**config.mk**
```make
export PLATFORM = asap7
export DESIGN_NAME = pc_fetch_unit_flat
export DESIGN_NICKNAME = d
export VERILOG_FILES = /design/src/rtl/pc_fetch_if.sv /design/src/rtl/pc_fetch_unit.sv /design/src/flat_wrapper.sv
export SDC_FILE = /design/constraint.sdc
export NUM_CORES = 1
export LEC_CHECK = 0
export BUFFER_PORTS_ARGS = -buffer_cell BUFx2_ASAP7_75t_R
export CAP_MARGIN = 20
export CORE_UTILIZATION = 45
export CORNER = TC
export DETAILED_ROUTE_END_ITERATION = 8
export GPL_TIMING_DRIVEN = 0
export HOLD_SLACK_MARGIN = 8.0
export PLACE_DENSITY = 0.74
export SLEW_MARGIN = 15
export SYNTH_ARGS = -nofsm -noshare
export SYNTH_HDL_FRONTEND = slang
export SYNTH_SLANG_ARGS = --single-unit
```
**constraint.sdc**
```tcl
# times in ps, capacitances in fF
create_clock -name clk -period 502 [get_ports clk]
set_clock_uncertainty 10 [all_clocks]
set_input_delay 100.4 -clock clk [delete_from_list [all_inputs] [get_ports clk]]
set_output_delay 100.4 -clock clk [all_outputs]
set_load 2 [all_outputs]
```
**src/rtl/pc_fetch_if.sv**
```systemverilog
// Fetch unit bus: instruction memory request/response,
// decode hand-off and branch redirect.
interface pc_fetch_if;
  logic        imem_req_valid;
  logic        imem_req_ready;
  logic [31:0] imem_addr;
  logic        imem_rsp_valid;
  logic [31:0] imem_rsp_data;
  logic        instr_valid;
  logic [31:0] instr;
  logic [31:0] instr_pc;
  logic        decode_ready;
  logic        redirect_valid;
  logic [31:0] redirect_target;

  modport master (
    output imem_req_valid, imem_addr,
    output instr_valid, instr, instr_pc,
    input  imem_req_ready, imem_rsp_valid, imem_rsp_data,
    input  decode_ready, redirect_valid, redirect_target
  );

  modport slave (
    input  imem_req_valid, imem_addr,
    input  instr_valid, instr, instr_pc,
    output imem_req_ready, imem_rsp_valid, imem_rsp_data,
    output decode_ready, redirect_valid, redirect_target
  );
endinterface

```
**src/rtl/pc_fetch_unit.sv**
```systemverilog
// PC register plus single-entry fetch buffer; one
// outstanding imem request, redirects flush and realign.
module pc_fetch_unit #(
  parameter logic [31:0] RESET_PC = 32'h0000_0000
) (
  input  logic        clk,
  input  logic        rst,
  pc_fetch_if.master  bus,
  output logic [31:0] pc,
  output logic        misalign_err
);

  typedef enum logic [1:0] {
    FETCH,
    WAIT,
    HOLD,
    DISCARD
  } state_t;

  state_t      state_q, state_d;
  logic [31:0] pc_q, pc_d;
  logic [31:0] instr_q, instr_d;
  logic [31:0] instr_pc_q, instr_pc_d;
  logic        instr_valid_q, instr_valid_d;
  logic        misalign_q, misalign_d;

  assign bus.imem_req_valid = (state_q == FETCH);
  assign bus.imem_addr      = pc_q;
  assign bus.instr_valid    = instr_valid_q;
  assign bus.instr          = instr_q;
  assign bus.instr_pc       = instr_pc_q;
  assign pc                 = pc_q;
  assign misalign_err       = misalign_q;

  // Next state: redirect wins, else the normal fetch cycle
  always_comb begin
    state_d       = state_q;
    pc_d          = pc_q;
    instr_d       = instr_q;
    instr_pc_d    = instr_pc_q;
    instr_valid_d = instr_valid_q;
    misalign_d    = 1'b0;
    if (bus.redirect_valid) begin
      pc_d          = {bus.redirect_target[31:2], 2'b00};
      instr_valid_d = 1'b0;
      misalign_d    = |bus.redirect_target[1:0];
      unique case (state_q)
        FETCH:
          state_d = bus.imem_req_ready ? DISCARD : FETCH;
        WAIT:
          state_d = bus.imem_rsp_valid ? FETCH : DISCARD;
        HOLD:
          state_d = FETCH;
        DISCARD:
          state_d = bus.imem_rsp_valid ? FETCH : DISCARD;
      endcase
    end else begin
      unique case (state_q)
        FETCH: begin
          if (bus.imem_req_ready) state_d = WAIT;
        end
        WAIT: begin
          if (bus.imem_rsp_valid) begin
            instr_d       = bus.imem_rsp_data;
            instr_pc_d    = pc_q;
            instr_valid_d = 1'b1;
            pc_d          = pc_q + 32'd4;
            state_d       = HOLD;
          end
        end
        HOLD: begin
          if (instr_valid_q && bus.decode_ready) begin
            instr_valid_d = 1'b0;
            state_d       = FETCH;
          end
        end
        DISCARD: begin
          if (bus.imem_rsp_valid) state_d = FETCH;
        end
      endcase
    end
  end

  // State registers with synchronous reset
  always_ff @(posedge clk) begin
    if (rst) begin
      state_q       <= FETCH;
      pc_q          <= RESET_PC;
      instr_q       <= 32'h0;
      instr_pc_q    <= 32'h0;
      instr_valid_q <= 1'b0;
      misalign_q    <= 1'b0;
    end else begin
      state_q       <= state_d;
      pc_q          <= pc_d;
      instr_q       <= instr_d;
      instr_pc_q    <= instr_pc_d;
      instr_valid_q <= instr_valid_d;
      misalign_q    <= misalign_d;
    end
  end

endmodule

```
**src/flat_wrapper.sv**
```systemverilog
// flat-port wrapper written by rule: the top's interface ports become plain ports
module pc_fetch_unit_flat 
#(
  parameter logic [31:0] RESET_PC = 32'h0000_0000
)
  (clk, rst, pc, misalign_err, bus_imem_req_valid, bus_imem_addr, bus_instr_valid, bus_instr, bus_instr_pc, bus_imem_req_ready, bus_imem_rsp_valid, bus_imem_rsp_data, bus_decode_ready, bus_redirect_valid, bus_redirect_target);
  pc_fetch_if bus_i ();
  input  logic clk;
  input  logic rst;
  output logic [31:0] pc;
  output logic misalign_err;
  output wire logic [$bits(bus_i.imem_req_valid)-1:0] bus_imem_req_valid;
  output wire logic [$bits(bus_i.imem_addr)-1:0] bus_imem_addr;
  output wire logic [$bits(bus_i.instr_valid)-1:0] bus_instr_valid;
  output wire logic [$bits(bus_i.instr)-1:0] bus_instr;
  output wire logic [$bits(bus_i.instr_pc)-1:0] bus_instr_pc;
  input wire logic [$bits(bus_i.imem_req_ready)-1:0] bus_imem_req_ready;
  input wire logic [$bits(bus_i.imem_rsp_valid)-1:0] bus_imem_rsp_valid;
  input wire logic [$bits(bus_i.imem_rsp_data)-1:0] bus_imem_rsp_data;
  input wire logic [$bits(bus_i.decode_ready)-1:0] bus_decode_ready;
  input wire logic [$bits(bus_i.redirect_valid)-1:0] bus_redirect_valid;
  input wire logic [$bits(bus_i.redirect_target)-1:0] bus_redirect_target;
  assign bus_imem_req_valid = bus_i.imem_req_valid;
  assign bus_imem_addr = bus_i.imem_addr;
  assign bus_instr_valid = bus_i.instr_valid;
  assign bus_instr = bus_i.instr;
  assign bus_instr_pc = bus_i.instr_pc;
  assign bus_i.imem_req_ready = bus_imem_req_ready;
  assign bus_i.imem_rsp_valid = bus_imem_rsp_valid;
  assign bus_i.imem_rsp_data = bus_imem_rsp_data;
  assign bus_i.decode_ready = bus_decode_ready;
  assign bus_i.redirect_valid = bus_redirect_valid;
  assign bus_i.redirect_target = bus_redirect_target;
  pc_fetch_unit #(.RESET_PC(RESET_PC)) u_core (.clk(clk), .rst(rst), .bus(bus_i), .pc(pc), .misalign_err(misalign_err));
endmodule
```
**asap7_excerpts/config.mk**
```make
# From asap7/config.mk (excerpt)
# A value set with ?= is a default, which the design's own settings replace.
export DONT_USE_CELLS          = *x1p*_ASAP7* *xp*_ASAP7*
export DONT_USE_CELLS          += SDF* ICG*
export IO_PLACER_H             ?= M4
export IO_PLACER_V             ?= M5
export MIN_ROUTING_LAYER       ?= M2
export MIN_CLK_ROUTING_LAYER   ?= M4
export MAX_ROUTING_LAYER       ?= M7
```
**asap7_excerpts/tech.lef**
```lef
# From asap7/lef/asap7_tech_1x_201209.lef (excerpt)
LAYER M2
  TYPE ROUTING ;
  DIRECTION HORIZONTAL ;
  WIDTH 0.018 ;
  PITCH 0.045 0.036 ;
END M2
LAYER M3
  TYPE ROUTING ;
  DIRECTION VERTICAL ;
  PITCH 0.036 ;
  WIDTH 0.018 ;
END M3
LAYER M4
  TYPE ROUTING ;
  DIRECTION HORIZONTAL ;
  PITCH 0.048 ;
  WIDTH 0.024 ;
END M4
LAYER M5
  TYPE ROUTING ;
  DIRECTION VERTICAL ;
  PITCH 0.048 ;
  WIDTH 0.024 ;
END M5
LAYER M6
  TYPE ROUTING ;
  DIRECTION HORIZONTAL ;
  PITCH 0.064 ;
  WIDTH 0.032 ;
END M6
LAYER M7
  TYPE ROUTING ;
  DIRECTION VERTICAL ;
  PITCH 0.064 ;
  WIDTH 0.032 ;
  TYPE ROUTING ;
  DIRECTION VERTICAL ;
END M7
# From asap7/lef/asap7sc7p5t_28_R_1x_220121a.lef (excerpt)
SITE asap7sc7p5t
  CLASS CORE ;
  SIZE 0.054 BY 0.270 ;
END asap7sc7p5t
```
**asap7_excerpts/setRC.tcl**
```tcl
# From asap7/setRC.tcl (excerpt)
# kohm/um and fF/um, for estimates until the routed wires are extracted.
set_layer_rc -layer M2 -resistance 4.62311E-02 -capacitance 1.84542E-01
set_layer_rc -layer M3 -resistance 3.63251E-02 -capacitance 1.53955E-01
set_layer_rc -layer M4 -resistance 2.03083E-02 -capacitance 1.89434E-01
set_layer_rc -layer M5 -resistance 1.93005E-02 -capacitance 1.71593E-01
set_layer_rc -layer M6 -resistance 1.18619E-02 -capacitance 1.76146E-01
set_layer_rc -layer M7 -resistance 1.25311E-02 -capacitance 1.47030E-01
set_wire_rc -signal -resistance 3.23151E-02 -capacitance 1.73323E-01
set_wire_rc -clock -resistance 5.13971E-02 -capacitance 1.44549E-01
```
**asap7_excerpts/cells.lib**
```liberty
/* Parts of the Liberty data used for synthesis and timing (excerpt, values as in the source). It
   holds, for a selection of cell families, the type with the most total area after synthesis (run
   1). Some cells of the worst setup path after layout (run 1) are included. Delay tables are given
   for some arcs of that path. All files have the units and conditions of the first. Everything else
   is left out. */
/* asap7/lib/NLDM/asap7sc7p5t_AO_RVT_TT_nldm_211120.lib.gz */
library (asap7sc7p5t_AO_RVT_TT_nldm_211120) {
  delay_model : table_lookup;
  capacitive_load_unit (1,ff);
  leakage_power_unit : "1pW";
  time_unit : "1ps";
  voltage_unit : "1V";
  nom_temperature : 25;
  nom_voltage : 0.7;
  operating_conditions (PVT_0P7V_25C) {
    process : 1;
    temperature : 25;
    voltage : 0.7;
  }
  cell (AO21x1_ASAP7_75t_R) {
    area : 0.08748;
    leakage_power () {
      value : 121.333;
    }
    pin (Y) {
      direction : output;
      function : "(A1 * A2) + (B)";
      max_capacitance : 46.08;
    }
    pin (A1) {
      direction : input;
      capacitance : 0.556025;
    }
    pin (A2) {
      direction : input;
      capacitance : 0.57002;
    }
    pin (B) {
      direction : input;
      capacitance : 0.570737;
    }
  }
}
/* asap7/lib/NLDM/asap7sc7p5t_INVBUF_RVT_TT_nldm_220122.lib.gz */
library (asap7sc7p5t_INVBUF_RVT_TT_nldm_211120) {
  lu_table_template (delay_template_7x7_x1) {
    variable_1 : input_net_transition;
    variable_2 : total_output_net_capacitance;
  }
  cell (BUFx2_ASAP7_75t_R) {
    area : 0.0729;
    leakage_power () {
      value : 136.426;
    }
    pin (Y) {
      direction : output;
      function : "A";
      max_capacitance : 92.16;
    }
    pin (A) {
      direction : input;
      capacitance : 0.534279;
    }
  }
  cell (BUFx6f_ASAP7_75t_R) {
    area : 0.1458;
    pin (Y) {
      direction : output;
      function : "A";
      max_capacitance : 184.32;
      timing () {
        related_pin : "A";
        timing_sense : positive_unate;
        timing_type : combinational;
        cell_fall (delay_template_7x7_x1) {
          index_1 ("5, 10, 20, 40, 80, 160, 320");
          index_2 ("2.88, 5.76, 11.52, 23.04, 46.08, 92.16, 184.32");
          values ( \
            "15.8558, 18.1043, 21.8641, 28.5753, 41.4033, 66.7055, 117.228", \
            "17.6858, 19.9362, 23.7036, 30.4251, 43.2495, 68.5685, 119.083", \
            "21.2604, 23.4789, 27.2467, 33.9522, 46.7578, 72.028, 122.543", \
            "27.2737, 29.6023, 33.501, 40.2615, 53.0502, 78.4474, 128.971", \
            "35.5785, 38.1133, 42.1747, 49.1103, 61.9839, 87.2891, 137.748", \
            "46.8189, 49.6562, 54.0969, 61.3466, 74.2953, 99.6163, 150.213", \
            "62.2754, 65.5446, 70.569, 78.3292, 91.6669, 116.761, 167" \
          );
        }
      }
    }
    pin (A) {
      direction : input;
      capacitance : 1.20287;
    }
  }
}
/* asap7/lib/NLDM/asap7sc7p5t_OA_RVT_TT_nldm_211120.lib.gz */
library (asap7sc7p5t_OA_RVT_TT_nldm_211120) {
  cell (OA211x2_ASAP7_75t_R) {
    area : 0.11664;
    leakage_power () {
      value : 158.446;
    }
    pin (Y) {
      direction : output;
      function : "(A1 * B * C) + (A2 * B * C)";
      max_capacitance : 92.16;
    }
    pin (A1) {
      direction : input;
      capacitance : 0.488092;
    }
    pin (A2) {
      direction : input;
      capacitance : 0.516908;
    }
    pin (B) {
      direction : input;
      capacitance : 0.393812;
    }
    pin (C) {
      direction : input;
      capacitance : 0.404454;
    }
  }
}
/* asap7/lib/NLDM/asap7sc7p5t_SEQ_RVT_TT_nldm_220123.lib */
library (asap7sc7p5t_SEQ_RVT_TT_nldm_220123) {
  cell (DFFHQNx1_ASAP7_75t_R) {
    area : 0.2916;
    leakage_power () {
      value : 229.737;
    }
    pin (QN) {
      direction : output;
      function : "IQN";
      max_capacitance : 46.08;
    }
    pin (CLK) {
      direction : input;
      capacitance : 0.474736;
    }
    pin (D) {
      direction : input;
      capacitance : 0.558822;
    }
    ff (IQN,IQNN) {
      clocked_on : "CLK";
      next_state : "!D";
    }
  }
}
/* asap7/lib/NLDM/asap7sc7p5t_SIMPLE_RVT_TT_nldm_211120.lib.gz */
library (asap7sc7p5t_SIMPLE_RVT_TT_nldm_211120) {
  lu_table_template (delay_template_7x7_x1) {
    variable_1 : input_net_transition;
    variable_2 : total_output_net_capacitance;
  }
  cell (OR5x1_ASAP7_75t_R) {
    area : 0.11664;
    pin (Y) {
      direction : output;
      function : "(A) + (B) + (C) + (D) + (E)";
      max_capacitance : 46.08;
      timing () {
        related_pin : "E";
        timing_sense : positive_unate;
        timing_type : combinational;
        cell_fall (delay_template_7x7_x1) {
          index_1 ("5, 10, 20, 40, 80, 160, 320");
          index_2 ("0.72, 1.44, 2.88, 5.76, 11.52, 23.04, 46.08");
          values ( \
            "45.4282, 49.9858, 57.2298, 69.0952, 89.6148, 127.793, 202.651", \
            "46.5301, 51.051, 58.3369, 70.1981, 90.7104, 128.885, 203.747", \
            "48.4148, 52.9409, 60.2208, 72.0801, 92.6114, 130.787, 205.631", \
            "51.6454, 56.1852, 63.4548, 75.3126, 95.836, 134.026, 208.878", \
            "56.4926, 61.1164, 68.4875, 80.4544, 101.062, 139.182, 214.048", \
            "62.7173, 67.5539, 75.1443, 87.3886, 108.389, 146.953, 221.826", \
            "71.0968, 76.2651, 84.3625, 97.1768, 118.579, 157.382, 232.573" \
          );
        }
      }
    }
    pin (A) {
      direction : input;
      capacitance : 0.516661;
    }
    pin (B) {
      direction : input;
      capacitance : 0.469667;
    }
    pin (C) {
      direction : input;
      capacitance : 0.468006;
    }
    pin (D) {
      direction : input;
      capacitance : 0.468636;
    }
    pin (E) {
      direction : input;
      capacitance : 0.505944;
    }
  }
}
```
Yosys cells after proc, flatten, opt, wreduce, memory -nomap -nowiden
Index checks and enable logic that the tools add are counted.
{ "classes": {"reduce_logical": 14, "n_mux": 15, "n_bitwise": 1, "n_eq_ne": 9, "addsub": 1} }
{ "ops": {"columns": ["cell", "count"], "rows": [
  ["2-to-1 mux 32 bit", 3],
  ["adder 32 x 3 -> 32 bit, second input constant", 1],
  ["2-to-1 mux 2 bit", 7],
  ["case mux 2 bit (4 select lines)", 1],
  ["OR reduction 2 bit", 4],
  ["!= test 3 bit, second input constant", 2],
  ["case mux 2 bit (3 select lines)", 1],
  ["AND reduction 3 bit", 2],
  ["nonzero test 2 bit", 3],
  ["== test 2 bit, second input constant", 2],
  ["AND reduction 2 bit", 2],
  ["AND reduction 4 bit", 1],
  ["!= test 3 x 1 -> 1 bit, second input constant", 1],
  ["!= test 3 x 2 -> 1 bit, second input constant", 1],
  ["== test 2 x 1 -> 1 bit, second input constant", 1],
  ["zero test 2 bit", 1],
  ["2-to-1 mux 1 bit", 2],
  ["!= test 2 x 1 -> 1 bit, second input constant", 1],
  ["!= test 2 bit, second input constant", 1],
  ["case mux 1 bit (2 select lines)", 1],
  ["logical AND 1 bit", 1],
  ["inverter 1 bit", 1]
]} }
{ "word_totals": {"output_inout_bits": 131, "input_bits": 70, "register_bits": 100} }

Depth between registers and ports, before layout
Gate-level depths: netlist (run 1).
{ "depth": {"depth_word": 4, "depth_mapped": 7, "depth_no_buf": 5} }

Worst setup path after synthesis (run 1)
No wires, ideal clock.
{ "synth_timing": {"kind": "register to register", "startpoint": "register u_core.pc_q[2] (netlist: u_core.bus.imem_addr[2])", "endpoint": "register u_core.pc_q[22] (netlist: u_core.bus.imem_addr[22])", "path_stages_with_launch": 7, "n_path_buf": 1, "arrival_ps": 301.9, "path_slack_ps": 184.5, "path_cell_list": "DFFHQNx1 > OR5x1 > OR4x1 > BUFx6f > OR4x1 > OA211x2 > OA21x2"} }
{ "synth_between": {"elab_chain_cells": 4} }
{ "synth_lines": {"columns": ["element", "line_no", "text"], "rows": [
  ["start: declaration", "pc_fetch_unit.sv:21", "logic [31:0] pc_q, pc_d;"],
  ["start signal: assignment", "pc_fetch_unit.sv:95", "pc_q <= pc_d;"],
  ["adder 32 x 3 -> 32 bit", "pc_fetch_unit.sv:67", "pc_d = pc_q + 32'd4;"],
  ["2-to-1 mux 32 bit", "pc_fetch_unit.sv:63", "if (bus.imem_rsp_valid) begin"],
  ["2-to-1 mux 32 bit", "pc_fetch_unit.sv:58", "unique case (state_q)"],
  ["2-to-1 mux 32 bit", "pc_fetch_unit.sv:43", "if (bus.redirect_valid) begin"]
]} }
Every way passes these cells. The select of a mux whose other input is x is not followed.
A chain may end at the register's enable or synchronous reset.

Final worst setup path (run 1)
{ "layout_timing": {"startpoint": "register u_core.pc_q[2] (netlist: u_core.bus.imem_addr[2])", "endpoint": "register u_core.pc_q[23] (netlist: u_core.bus.imem_addr[23])"} }
Same word-level chain as after synthesis.

The excerpt's cells in the synthesized netlist (run 1)
{ "synth_cells_by_type": {"columns": ["lib_cell", "count", "area_um2"], "rows": [
  ["DFFHQNx1", 96, 27.994],
  ["OA211x2", 72, 8.398],
  ["AO21x1", 75, 6.561],
  ["BUFx2", 80, 5.832],
  ["OR5x1", 8, 0.933],
  ["BUFx6f", 1, 0.146],
  ["other types (21)", 257, 20.864],
  ["all cells", 589, 70.728]
]} }

Cell delays on the worst setup path of the routed design (run 1)
Loads are pin plus wire capacitance. Wire resistance can move a delay away from a plain table lookup.
{ "layout_launch": {"kind": "register to register", "launch_clock_arrival_ps": 65.3} }
{ "layout_arcs": {"columns": ["lib_cell", "pins", "edge_in_out", "wire_delay_in_ps", "in_slew_ps", "fanout", "output_load_fF", "cell_delay_ps", "out_arrival_ps"], "rows": [
  ["DFFHQNx1", "CLK to QN", "rise to fall", 0.0, 27.0, 5, 3.74, 69.5, 134.7],
  ["OR5x1", "E to Y", "fall to fall", 0.3, 41.7, 7, 4.97, 71.7, 206.7],
  ["OR4x1", "B to Y", "fall to fall", 1.0, 48.3, 1, 1.30, 47.0, 254.7],
  ["BUFx6f", "A to Y", "fall to fall", 0.1, 18.7, 10, 10.12, 25.5, 280.3],
  ["OR4x1", "C to Y", "fall to fall", 0.6, 17.4, 3, 2.59, 47.7, 328.6],
  ["OA211x2", "A2 to Y", "fall to fall", 0.3, 28.0, 1, 0.66, 36.3, 365.3],
  ["OR3x1", "A to Y", "fall to fall", 0.1, 12.7, 1, 0.67, 27.3, 392.6]
]} }
{ "layout_capture": {"arrival_ps": 392.7, "required_ps": 555.3, "path_slack_ps": 162.6} }

==> summary.txt, run 1 <==
Yosys
  – Post-Synthesis Cells: 589
  – Post-synthesis xor/xnor area fraction: 2.27%
  – Post-synthesis compound-gate area fraction: 28.2%
  – Netlist Area Pre-Place: 70.7 um2
  – Synthesis Warnings: 1
  – Asr flop ratio synth: 0%
  – Simple-Gate Fraction of Synth Area: 15.2%
  – Largest family of logic cells by synthesized area: compound AO/OA/AOI/OAI gates
  – Sequential area share after synthesis: 39.6%
  – Distinct cells, synth: 27
  – Ys flop type: DFFHQNx1
  – Yosys reg bits: 96
  – Adder-cell share of the synthesized area: 0%
  – Avg Cell Area, Syn: 0.120 um2

Die
  – Io pins: 201
  – Initial Util: 45.7%
  – Die Y: 14.5 um
  – Core area: 155 um2
  – Die Wd: 14.5 um
  – Row count: 46
  – Die area: 211 um2

GRT
  – GR Util All Layers: 10.7%
  – Vias in the first global route: 5937
  – First-pass GRT wire length: 2880 um
  – Grt total ovfl: 0
  – Largest net degree at the start of global routing: 16

Routing
  – Vias: 6290
  – Post-Route WL: 1900 um
  – DRT antenna net count: 0
  – DR vias/cell: 7.02
  – Number of remaining DRC errors: 0
  – DR iter-0 viols: 134
  – Wire per inst: 2.12 um
  – 1st-pass router iterations: 4

Critical path
  – Critical Path Source Type: flop
  – R2R depth: 6
  – Critical Path RT: 555 ps
  – CP most frequent cell: OR4x1
  – Slowest stage delay, CP: 72 ps
  – Worst Path Buf+Inv: 1
  – Family with the most delay on the worst path: simple AND/OR/NAND/NOR gates
  – Critical path class: reg -> reg
  – Critical-path cell list: OR5x1 -> OR4x1 -> BUFx6f -> OR4x1 -> OA211x2 -> OR3x1
  – Stages on the worst setup path: 6
  – CP endpoint kind: flop
  – Crit path max fanout: 10
  – Worst Path Arrival: 393 ps
  – Critical path's slowest cell: OR5x1

Power
  – P per Cell Area: 5310 nW/um2
  – Worst VDD drop: 1530 uV
  – Leakage power: 87.1 nW

Clock tree
  – CTS Hold Bufs: 0
  – Reg clk slew, reported paths: 31 ps
  – CTS max path bufs: 2
  – Worst skew pair latency: 66 ps
  – CTS tree: done
  – CTS Buf Count: 9
  – Root Driver: BUFx4
  – Setup Fix Bufs, Post-CTS: 0
  – Clock Sinks: 96
  – # resized after CTS: 0
  – H-tree lvl count: 3

Layout
  – ANT cells: 0
  – Fraction of layout cells with a size suffix above 1: 51.0%
  – NumNets Final: 869
  – Final Instance Area: 89.5 um2
  – Synth-to-Final Area Change: 26.5%

Worst hold path
  – Hold Path Stages: 2
  – Class of the most critical hold timing path: in -> reg

STA
  – Fin Setup TNS: 0 ps
  – Worst Tran Pin Value: 68.4 ps
  – Fmax: 2950 MHz
  – RSZ-0062 raised after global routing: false
  – Slew Viols, Final: 0
  – Final hold violations: 0
  – Slew HR: 78.6%
  – Setup violations, final: 0
  – Fin crit share: 67.6%
  – Hold WS: 50.4 ps
  – Clock period minus worst slack: 339 ps

Placement
  – GP Congestion: 0.589
  – Post-DP HPWL: 1480 um
  – I/O Buffers: 194
  – Post-DP Area: 87.8 um2

Run
  – Max Cap Viol: 0

Outcome
  – Outcome: finished, final reports clean
metrics by stage:
step | cells | power (mW) | utilization, % | setup slack (ps)
after global routing | 896 | 0.487 | 57.8 | 157
final | 896 | 0.475 | 57.8 | 163
after global placement | 880 | 0.351 | 56.7 | 153
after floorplan | 594 | 0.319 | - | 184
after CTS | 896 | 0.476 | 57.8 | 165
after detailed placement | 880 | 0.353 | 56.7 | 152
metal layers:
| layer | wire length (um) | global-route usage [%] | part of all wire (%) | vias to the layer above |
|---|---|---|---|---|
| M3 | 874 | 20.6 | 46 | 496 |
| M6 | 0 | 0 | 0 | 0 |
| M7 | 0 | 0 | 0 | - |
| M5 | 129 | 5.52 | 6.8 | 0 |
| M4 | 223 | 3.53 | 12 | 137 |
| M1 | - | - | - | 2391 |
| M2 | 672 | 23.0 | 35 | 3266 |
path summary, 6_finish.rpt:
kind                                              start                                    end  slack, ps
setup / recovery   u_core.bus.imem_addr[2]$_SDFFE_PP0P_  u_core.bus.imem_addr[23]$_SDFFE_PP0P_        163
hold / removal                     bus_imem_rsp_data[4]       u_core.bus.instr[4]$_SDFFE_PP0P_         50
setup reg to reg   u_core.bus.imem_addr[2]$_SDFFE_PP0P_  u_core.bus.imem_addr[23]$_SDFFE_PP0P_        163
hold reg to reg   u_core.bus.imem_addr[30]$_SDFFE_PP0P_  u_core.bus.imem_addr[30]$_SDFFE_PP0P_         69
where the power goes:
| part | switching [mW] | internal (mW) | total, mW |
|---|---|---|---|
| combinational | 0.0486 | 0.0494 | 0.0981 |
| clock | 0.0785 | 0.0533 | 0.132 |
| sequential | 0.00731 | 0.238 | 0.245 |
kinds of logic (layout without fill, tap and decap cells):
family / after synthesis / in the layout
AND/OR/NAND/NOR: 113 / 113
buffers and inverters: 182 / 392
flip-flops: 96 / 96
AO/OA/AOI/OAI: 187 / 187
other: 1 / 6
XOR/XNOR: 10 / 10
cell usage in the layout (no fill, tap or decap):
| cell type | count |
|---|---|
| NOR2x1 | 12 |
| BUFx6f | 1 |
| NAND2x1 | 6 |
| AO21x1 | 75 |
| OA211x2 | 72 |
| AO22x1 | 3 |
| INVx5 | 2 |
| OAI21x1 | 6 |
| AO221x1 | 2 |
| BUFx4f | 2 |
| OR4x1 | 15 |
| OR2x2 | 6 |
| OR3x1 | 30 |
| INVx3 | 1 |
| AND3x1 | 15 |
| AOI21x1 | 2 |
| OR5x1 | 8 |
| XNOR2x2 | 10 |
| BUFx10 | 1 |
| BUFx4 | 9 |
| AND5x1 | 1 |
| OA21x2 | 17 |
| NOR3x1 | 5 |
| AND2x2 | 13 |
| INVx1 | 101 |
| AND4x1 | 2 |
| AOI211x1 | 6 |
| TIELOx1 | 6 |
| BUFx2 | 275 |
| AO32x1 | 3 |
| OA31x2 | 1 |
| DFFHQNx1 | 96 |
state kept, by name, summed over array words and instances (netlist names):
name / cells
u_core.bus.instr: 32
u_core.state_q: 2
u_core.bus.instr_valid: 1
u_core.misalign_err: 1
u_core.bus.imem_addr: 30
u_core.bus.instr_pc: 30
cells in the mapped netlist, types with 5 or more instances:
master	count	area [um2]
AND2x2	13	1.14
AND3x1	15	1.31
AO21x1	75	6.56
AOI211x1	6	1.05
BUFx2	80	5.83
DFFHQNx1	96	28.0
INVx1	101	4.42
NAND2x1	6	0.525
NOR2x1	12	1.05
NOR3x1	5	0.802
OA211x2	72	8.40
OA21x2	17	1.74
OAI21x1	6	0.700
OR2x2	6	0.525
OR3x1	30	2.62
OR4x1	15	1.53
OR5x1	8	0.933
XNOR2x2	10	1.60
worst register-to-register path: cells and delay by family (launching register included):
| kind | cells | stage delay (ps) |
|---|---|---|
| simple gates | 4 | 196 |
| compound gates | 1 | 37 |
| flops | 1 | 69 |
| buf+inv | 1 | 26 |
area by class of cell:
cell class	count	area, um2
clock buffer	13	1.43
tap	92	2.68
fill	868	65.4
timing repair buffer	194	14.1
clock inverter	3	0.277
buffer	81	5.98
multi-input combinational	310	32.3
inverter	101	4.42
sequential	96	28.0
tie	6	0.262
Note: power is estimated with default switching activity, not from simulation.
==> run 2, diff against run 1 <==
--- a/config.mk
+++ b/config.mk
@@ -5,6 +5,7 @@
 export SDC_FILE = /design/constraint.sdc
 export NUM_CORES = 1
 export LEC_CHECK = 0
+export ABC_AREA = 1
 export BUFFER_PORTS_ARGS = -buffer_cell BUFx2_ASAP7_75t_R
 export CAP_MARGIN = 20
 export CORE_UTILIZATION = 45
@@ -12,7 +13,7 @@
 export DETAILED_ROUTE_END_ITERATION = 8
 export GPL_TIMING_DRIVEN = 0
 export HOLD_SLACK_MARGIN = 8.0
-export PLACE_DENSITY = 0.74
+export PLACE_DENSITY = 0.73
 export SLEW_MARGIN = 15
 export SYNTH_ARGS = -nofsm -noshare
 export SYNTH_HDL_FRONTEND = slang
==> constraint.sdc (replaced) <==
# times in ps, capacitances in fF
create_clock -name clk -period 320 [get_ports clk]
set_clock_uncertainty 10 [all_clocks]
set_input_delay 64 -clock clk [delete_from_list [all_inputs] [get_ports clk]]
set_output_delay 64 -clock clk [all_outputs]
set_load 2 [all_outputs]
==> run 2 against run 1 <==
  * Die area rose by 9.1%
  * Flip-flop and latch count unchanged
  * Count of clock-buffer cells in the layout rose by 1
  * Sequential share of layout area decreased by 3.5 points
  * Via count grew 2.4%
  * Setup slack got worse by 140 ps
  * First-iteration DRC count fell by 34%
  * Critical path depth decreased by 3
  * Critical endpoint is now pc[23]
==> summary.txt, run 2 <==
Outcome
  – Outcome: finished, final reports clean

Yosys
  – Distinct cells, synth: 28 (+3.7%)
  – Ys flop type: DFFHQNx1
  – Most numerous cell in the Yosys netlist: OA21x2
  – Asr flop ratio synth: 0% (unchanged)
  – Top post-synthesis cells by count: 122 x OA21x2, 111 x INVx1, 96 x DFFHQNx1
  – Post-synth top area cell: DFFHQNx1
  – Sequential area share after synthesis: 35.8% (-3.8 points)
  – Synthesis Warnings: 1 (unchanged)
  – Main area contributors after synthesis: DFFHQNx1 36%, OA21x2 16%, NAND2x1 8.1%
  – Post-synth top area share: 35.8% (-3.8 points)
  – Avg Cell Area, Syn: 0.116 um2 (-3.4%)
  – Post-Synthesis Cells: 674 (+14%)
  – Netlist Area Pre-Place: 78.2 um2 (+11%)
  – Yosys reg bits: 96 (unchanged)

Layout
  – Synth-to-Final Area Change: 28.9%
  – Max FFs per register: 32 (unchanged)
  – ANT cells: 0 (unchanged)
  – Most common cell after layout, fill and taps aside: BUFx2
  – NumNets Final: 990 (+14%)
  – Sequential cell area: 28.0 um2 (unchanged)
  – Layout Cells excl Fill: 1021 (+14%)
  – Most frequent cells in the layout: 284 x BUFx2, 122 x OA21x2, 111 x INVx1
  – Area taken by multi-input logic gates: 39.8 um2 (+23%)
  – Fraction of layout cells with a size suffix above 1: 53.3% (+2.3 points)
  – # fillers: 958 (+10%)

Run
  – Max Cap Viol: 0 (unchanged)

Routing
  – Number of remaining DRC errors: 0 (unchanged)
  – DRT antenna net count: 0 (unchanged)
  – Post-Route WL: 1990 um (+4.8%)
  – Wire per inst: 1.95 um (-8.0%)
  – DR iter-0 viols: 89 (-34%)
  – 1st-pass router iterations: 3 (-1)
  – M4 WL post-DR: 211 um (-5.4%)
  – DR vias/cell: 6.31 (-10%)
  – M3 WL: 874 um (unchanged)
  – Vias: 6438 (+2.4%)
  – WL M2: 812 um (+21%)

Critical path
  – Critical Path RT: 246 ps (-309 ps)
  – Critical path class: reg -> out
  – Crit path max fanout: 6 (-4)
  – Worst Path Arrival: 228 ps (-165 ps)
  – R2R Setup Slk: 28 ps (-135 ps)
  – Critical Path Source Type: flop
  – Family with the most delay on the worst path: buffers and inverters
  – Slowest stage delay, CP: 73 ps (about the same)
  – Worst Path Buf+Inv: 3 (+2)
  – Critical path's slowest cell: DFFHQNx1
  – Critical-path cell list: INVx1 -> BUFx2 -> BUFx2
  – CP endpoint kind: primary output
  – CP most frequent cell: BUFx2

Clock tree
  – Setup Fix Bufs, Post-CTS: 0 (unchanged)
  – CTS tree: done
  – Clock Sinks: 96 (unchanged)
  – Reg clk slew, reported paths: 31 ps (about the same)
  – H-tree lvl count: 3 (unchanged)
  – CTS Buf Count: 9 (unchanged)
  – CTS max path bufs: 2 (unchanged)
  – Worst skew pair latency: 67 ps (about the same)
  – Root Driver: BUFx4

STA
  – Fin crit share: 94.3%
  – Final hold violations: 0 (unchanged)
  – Fin Setup TNS: 0 ps (unchanged)
  – Clock period minus worst slack: 302 ps
  – Worst Tran Pin Value: 81.1 ps (+12.7 ps)
  – Fmax: 3310 MHz
  – Slew HR: 74.7% (-4.0 points)
  – Slew Viols, Final: 0 (unchanged)
  – RSZ-0062 raised after global routing: false
  – Setup violations, final: 0 (unchanged)

GRT
  – Grt total ovfl: 0 (unchanged)
  – First-pass GRT wire length: 3030 um (+5.2%)
  – Largest net degree at the start of global routing: 17 (+1)
  – GR Util All Layers: 10.4% (-0.34 points)
  – Vias in the first global route: 6087 (+2.5%)

Die
  – Core area: 170 um2 (+9.8%)
  – Die Y: 15.2 um (+4.4%)
  – Io pins: 201 (unchanged)
  – Die area: 230 um2 (+9.1%)
  – Row count: 48 (+4.3%)
  – Die Wd: 15.2 um (+4.4%)
  – Initial Util: 46.0% (+0.33 points)

Placement
  – I/O Buffers: 193 (-0.52%)
  – GP Congestion: 0.583 (-1.0%)
  – Placed Cells: 968 (+10%)
  – Post-DP HPWL: 1530 um (+3.3%)

Worst hold path
  – Class of the most critical hold timing path: in -> reg

Power
  – Worst VDD drop: 3870 uV (+150%)
  – P per Cell Area: 8690 nW/um2 (+64%)
  – Leakage power: 99.2 nW (+14%)
-- run 2: cell count changes in the layout (fill, tap and decap cells not counted), sizes merged, moves of 15 or more --
cell | previous run | this run
AO21 | 75 | 25
AOI21 | 2 | 31
NOR2 | 12 | 52
OA211 | 72 | 15
OA21 | 17 | 122
BUF | 288 | 312
NAND2 | 6 | 75
OR4 | 15 | 0
OR3 | 30 | 2
-- run 2: cell families (layout without fill, tap and decap cells) --
kind of cell           Yosys count  in the layout  synth area share, %
other                            1              6               0.0559
flip-flops                      96             96                 35.8
XOR/XNOR                         5              5                 1.03
AO/OA/AOI/OAI                  223            223                 30.3
AND/OR/NAND/NOR                166            166                 19.6
buffers and inverters          183            429                 13.2
-- run 2: where the power goes --
group | leakage [nW] | total (mW) | internal [mW] | switching [mW]
clock | 4.07 | 0.303 | 0.173 | 0.129
sequential | 21.3 | 0.390 | 0.377 | 0.0129
combinational | 73.9 | 0.183 | 0.0891 | 0.0937
-- run 2: cell type report --
class | count | share of cell area, %
buffer | 68 | 5.18
inverter | 115 | 5.06
tap | 96 | 2.78
sequential | 96 | 27.8
tie | 6 | 0.260
clock buffer | 14 | 2.62
multi-input combinational | 394 | 39.5
clock inverter | 2 | 0.188
timing repair buffer | 230 | 16.6
-- run 2: timing repair --
action / in CTS / in global routing
hold buffers: 37 / 0
gates resized for setup: 0 / 0
hold endpoints to repair: 39 / 0
-- run 2: through the flow --
| step | hold slack (ps) | cell area [um2] | utilization, % | setup slack [ps] | total power, mW |
|---|---|---|---|---|---|
| finish | 14.2 | 101 | 59.3 | 18.2 | 0.876 |
| global route | 8.94 | 101 | 59.3 | 5.67 | 0.899 |
| CTS | 12.7 | 101 | 59.3 | 16.0 | 0.880 |
| detailed placement | 65.6 | 95.3 | 56.0 | 12.9 | 0.581 |
| global placement | 65.5 | 95.3 | 56.0 | 12.9 | 0.581 |
| floorplan | 62.1 | 78.4 | - | 55.5 | 0.525 |
-- run 2: routing by layer --
layer	vias to the layer above	global-route usage [%]	share of wire [%]
M7	-	0	0
M6	0	0	0
M5	0	3.72	4.6
M4	105	3.35	11
M3	389	19.2	44
M2	3352	24.7	41
M1	2592	-	-
-- run 2: worst paths after layout --
path / from / endpoint / cells after the start
max reg2reg: u_core.bus.imem_addr[3]$_SDFFE_PP0P_ / u_core.bus.imem_addr[26]$_SDFFE_PP0P_ / 8
max: u_core.bus.imem_addr[23]$_SDFFE_PP0P_ / pc[23] / 3
min: bus_redirect_target[1] / u_core.misalign_err$_SDFF_PP0_ / 2
min reg2reg: u_core.bus.instr_pc[9]$_SDFFE_PP0P_ / u_core.bus.instr_pc[9]$_SDFFE_PP0P_ / 2
==> run 3, diff against run 2 <==
--- a/config.mk
+++ b/config.mk
@@ -12,8 +12,9 @@
 export CORNER = TC
 export DETAILED_ROUTE_END_ITERATION = 8
 export GPL_TIMING_DRIVEN = 0
-export HOLD_SLACK_MARGIN = 8.0
+export HOLD_SLACK_MARGIN = 2.0
 export PLACE_DENSITY = 0.73
+export RECOVER_POWER = 100
 export SLEW_MARGIN = 15
 export SYNTH_ARGS = -nofsm -noshare
 export SYNTH_HDL_FRONTEND = slang
==> run 3 against run 2 <==
  * Design area down 1.2%
  * Core utilization decreased by 0.71 points
  * Highest routed layer unchanged
  * Count of clock-buffer cells in the layout unchanged
  * Combinational power is 2% lower
  * Global-route usage fell by 0.19 points
==> summary.txt, run 3 (same netlist as run 2, synthesis figures left out) <==
Routing
  – Vias: 6390 (-0.75%)
  – M3 WL: 863 um (-1.3%)
  – M4 WL post-DR: 216 um (+2.4%)
  – DR vias/cell: 6.34 (+0.53%)
  – DRT antenna net count: 0 (unchanged)
  – Number of remaining DRC errors: 0 (unchanged)
  – DR iter-0 viols: 99 (+11%)
  – Wire per inst: 1.96 um (+0.37%)
  – Post-Route WL: 1970 um (-0.90%)
  – 1st-pass router iterations: 3 (unchanged)
  – WL M2: 803 um (-1.1%)

Layout
  – Most common cell after layout, fill and taps aside: BUFx2
  – NumNets Final: 977 (-1.3%)
  – Most frequent cells in the layout: 278 x BUFx2, 122 x OA21x2, 113 x INVx1
  – Max FFs per register: 32 (unchanged)
  – Final Instance Area: 99.6 um2 (-1.2%)
  – Fraction of layout cells with a size suffix above 1: 52.1% (-1.2 points)
  – Synth-to-Final Area Change: 27.4%
  – # fillers: 983 (+2.6%)
  – ANT cells: 0 (unchanged)
  – Layout Cells excl Fill: 1008 (-1.3%)

Run
  – Max Cap Viol: 0 (unchanged)

Critical path
  – Family with the most delay on the worst path: simple AND/OR/NAND/NOR gates
  – Slowest stage delay, CP: 69 ps (-4 ps)
  – Critical-path cell list: INVx1 -> OR3x1 -> NOR2x2 -> BUFx2 -> OA21x2 -> OA21x2
  – Critical Path RT: 365 ps (+119 ps)
  – Crit path max fanout: 10 (+4)
  – Worst Path Buf+Inv: 2 (-1)
  – CP most frequent cell: OA21x2
  – Critical path class: reg -> reg
  – CP endpoint kind: flop
  – Critical Path Source Type: flop
  – Worst Path Arrival: 352 ps (+124 ps)
  – Critical path's slowest cell: DFFHQNx1

Power
  – Worst VDD drop: 3880 uV (+0.10%)
  – Combinational Power Share: 20.5% (-0.4 points)
  – P_int: 637 uW (-0.40%)
  – Sw Pwr: 234 uW (-0.93%)
  – P per Cell Area: 8750 nW/um2 (+0.67%)
  – Switching part of the total: 26.8% (-0.11 points)
  – Seq pwr share: 44.8% (+0.2 points)
  – Leakage power: 97.7 nW (-1.6%)
  – Clk network pwr share: 34.7% (about the same)

GRT
  – Vias in the first global route: 5875 (-3.5%)
  – Largest net degree at the start of global routing: 17 (unchanged)
  – First-pass GRT wire length: 2960 um (-2.6%)
  – GR Util All Layers: 10.2% (-0.19 points)
  – Grt total ovfl: 0 (unchanged)

Die
  – Initial Util: 46.0% (unchanged)
  – Row count: 48 (unchanged)
  – Io pins: 201 (unchanged)
  – Core area: 170 um2 (unchanged)
  – Die Wd: 15.2 um (unchanged)
  – Die area: 230 um2 (unchanged)
  – Die Y: 15.2 um (unchanged)

Clock tree
  – Reg clk slew, reported paths: 30 ps (about the same)
  – Root Driver: BUFx4
  – Worst skew pair latency: 67 ps (about the same)
  – Setup Fix Bufs, Post-CTS: 0 (unchanged)
  – CTS tree: done
  – CTS max path bufs: 2 (unchanged)
  – Clock Sinks: 96 (unchanged)
  – H-tree lvl count: 3 (unchanged)
  – CTS Buf Count: 9 (unchanged)

Outcome
  – Outcome: finished, final reports clean

STA
  – Clock period minus worst slack: 307 ps (+4.77 ps)
  – Slew HR: 74.8% (+0.18 points)
  – Setup violations, final: 0 (unchanged)
  – Fin Setup TNS: 0 ps (unchanged)
  – Fin crit share: 95.8% (+1.5 points)
  – Final hold violations: 0 (unchanged)
  – Worst Tran Pin Value: 80.5 ps (-0.574 ps)
  – Fmax: 3260 MHz (-1.6%)
  – Slew Viols, Final: 0 (unchanged)
  – RSZ-0062 raised after global routing: false

Worst hold path
  – Class of the most critical hold timing path: in -> reg

Placement
  – GP Congestion: 0.583 (unchanged)
  – I/O Buffers: 193 (unchanged)
  – Post-DP HPWL: 1530 um (unchanged)
  – Post-DP Area: 95.3 um2 (unchanged)
  – Placed Cells: 968 (unchanged)
==> run 3: stage by stage <==
step | power (mW) | hold WS, ps | worst slack, ps | utilization, %
after global routing | 0.895 | 2.13 | 5.27 | 58.6
final | 0.871 | 7.54 | 13.4 | 58.6
after global placement | 0.581 | 65.5 | 12.9 | 56.0
after CTS | 0.872 | 3.21 | 16.0 | 57.7
after detailed placement | 0.581 | 65.6 | 12.9 | 56.0
after floorplan | 0.525 | 62.1 | 55.5 | -
==> run 3: layer usage <==
layer	GRT usage (%)	vias up	part of all wire (%)
M1	-	2566	-
M2	24.4	3339	41
M3	18.5	380	44
M4	3.43	105	11
M5	3.68	0	4.6
M6	0	0	0
M7	0	-	0
==> run 3: what timing repair did <==
action	CTS	global route
hold buffers	0	24
gates resized for setup	0	0
hold endpoints to repair	0	24
==> run 3: final timing paths <==
kind	start	to	slack, ps	cells past startpoint
worst max-delay path	u_core.state_q[1]$_SDFFE_PP0P_	u_core.bus.instr[29]$_SDFFE_PP0P_	13	6
worst min register to register	u_core.bus.instr_pc[15]$_SDFFE_PP0P_	u_core.bus.instr_pc[15]$_SDFFE_PP0P_	66	2
worst min-delay path	rst	u_core.bus.imem_addr[10]$_SDFFE_PP0P_	8	2
worst max register to register	u_core.state_q[1]$_SDFFE_PP0P_	u_core.bus.instr[29]$_SDFFE_PP0P_	13	6
==> run 3: layout make-up <==
cell class                 instances  area (um2)  share of cell area (%)
tap                               96        2.80                    2.81
clock inverter                     2       0.190                   0.190
multi-input combinational        394        39.7                    39.9
buffer                            68        5.12                    5.14
tie                                6       0.262                   0.264
clock buffer                      14        2.64                    2.65
timing repair buffer             217        15.8                    15.9
sequential                        96        28.0                    28.1
inverter                         115        5.07                    5.09
==> run 3: power groups by stage <==
stage	combinational [mW]	clock, mW	sequential, mW
floorplan	0.120	0	0.404
global placement	0.175	0	0.406
detailed placement	0.175	0	0.406
CTS	0.176	0.305	0.390
global route	0.188	0.316	0.391
finish	0.179	0.302	0.390
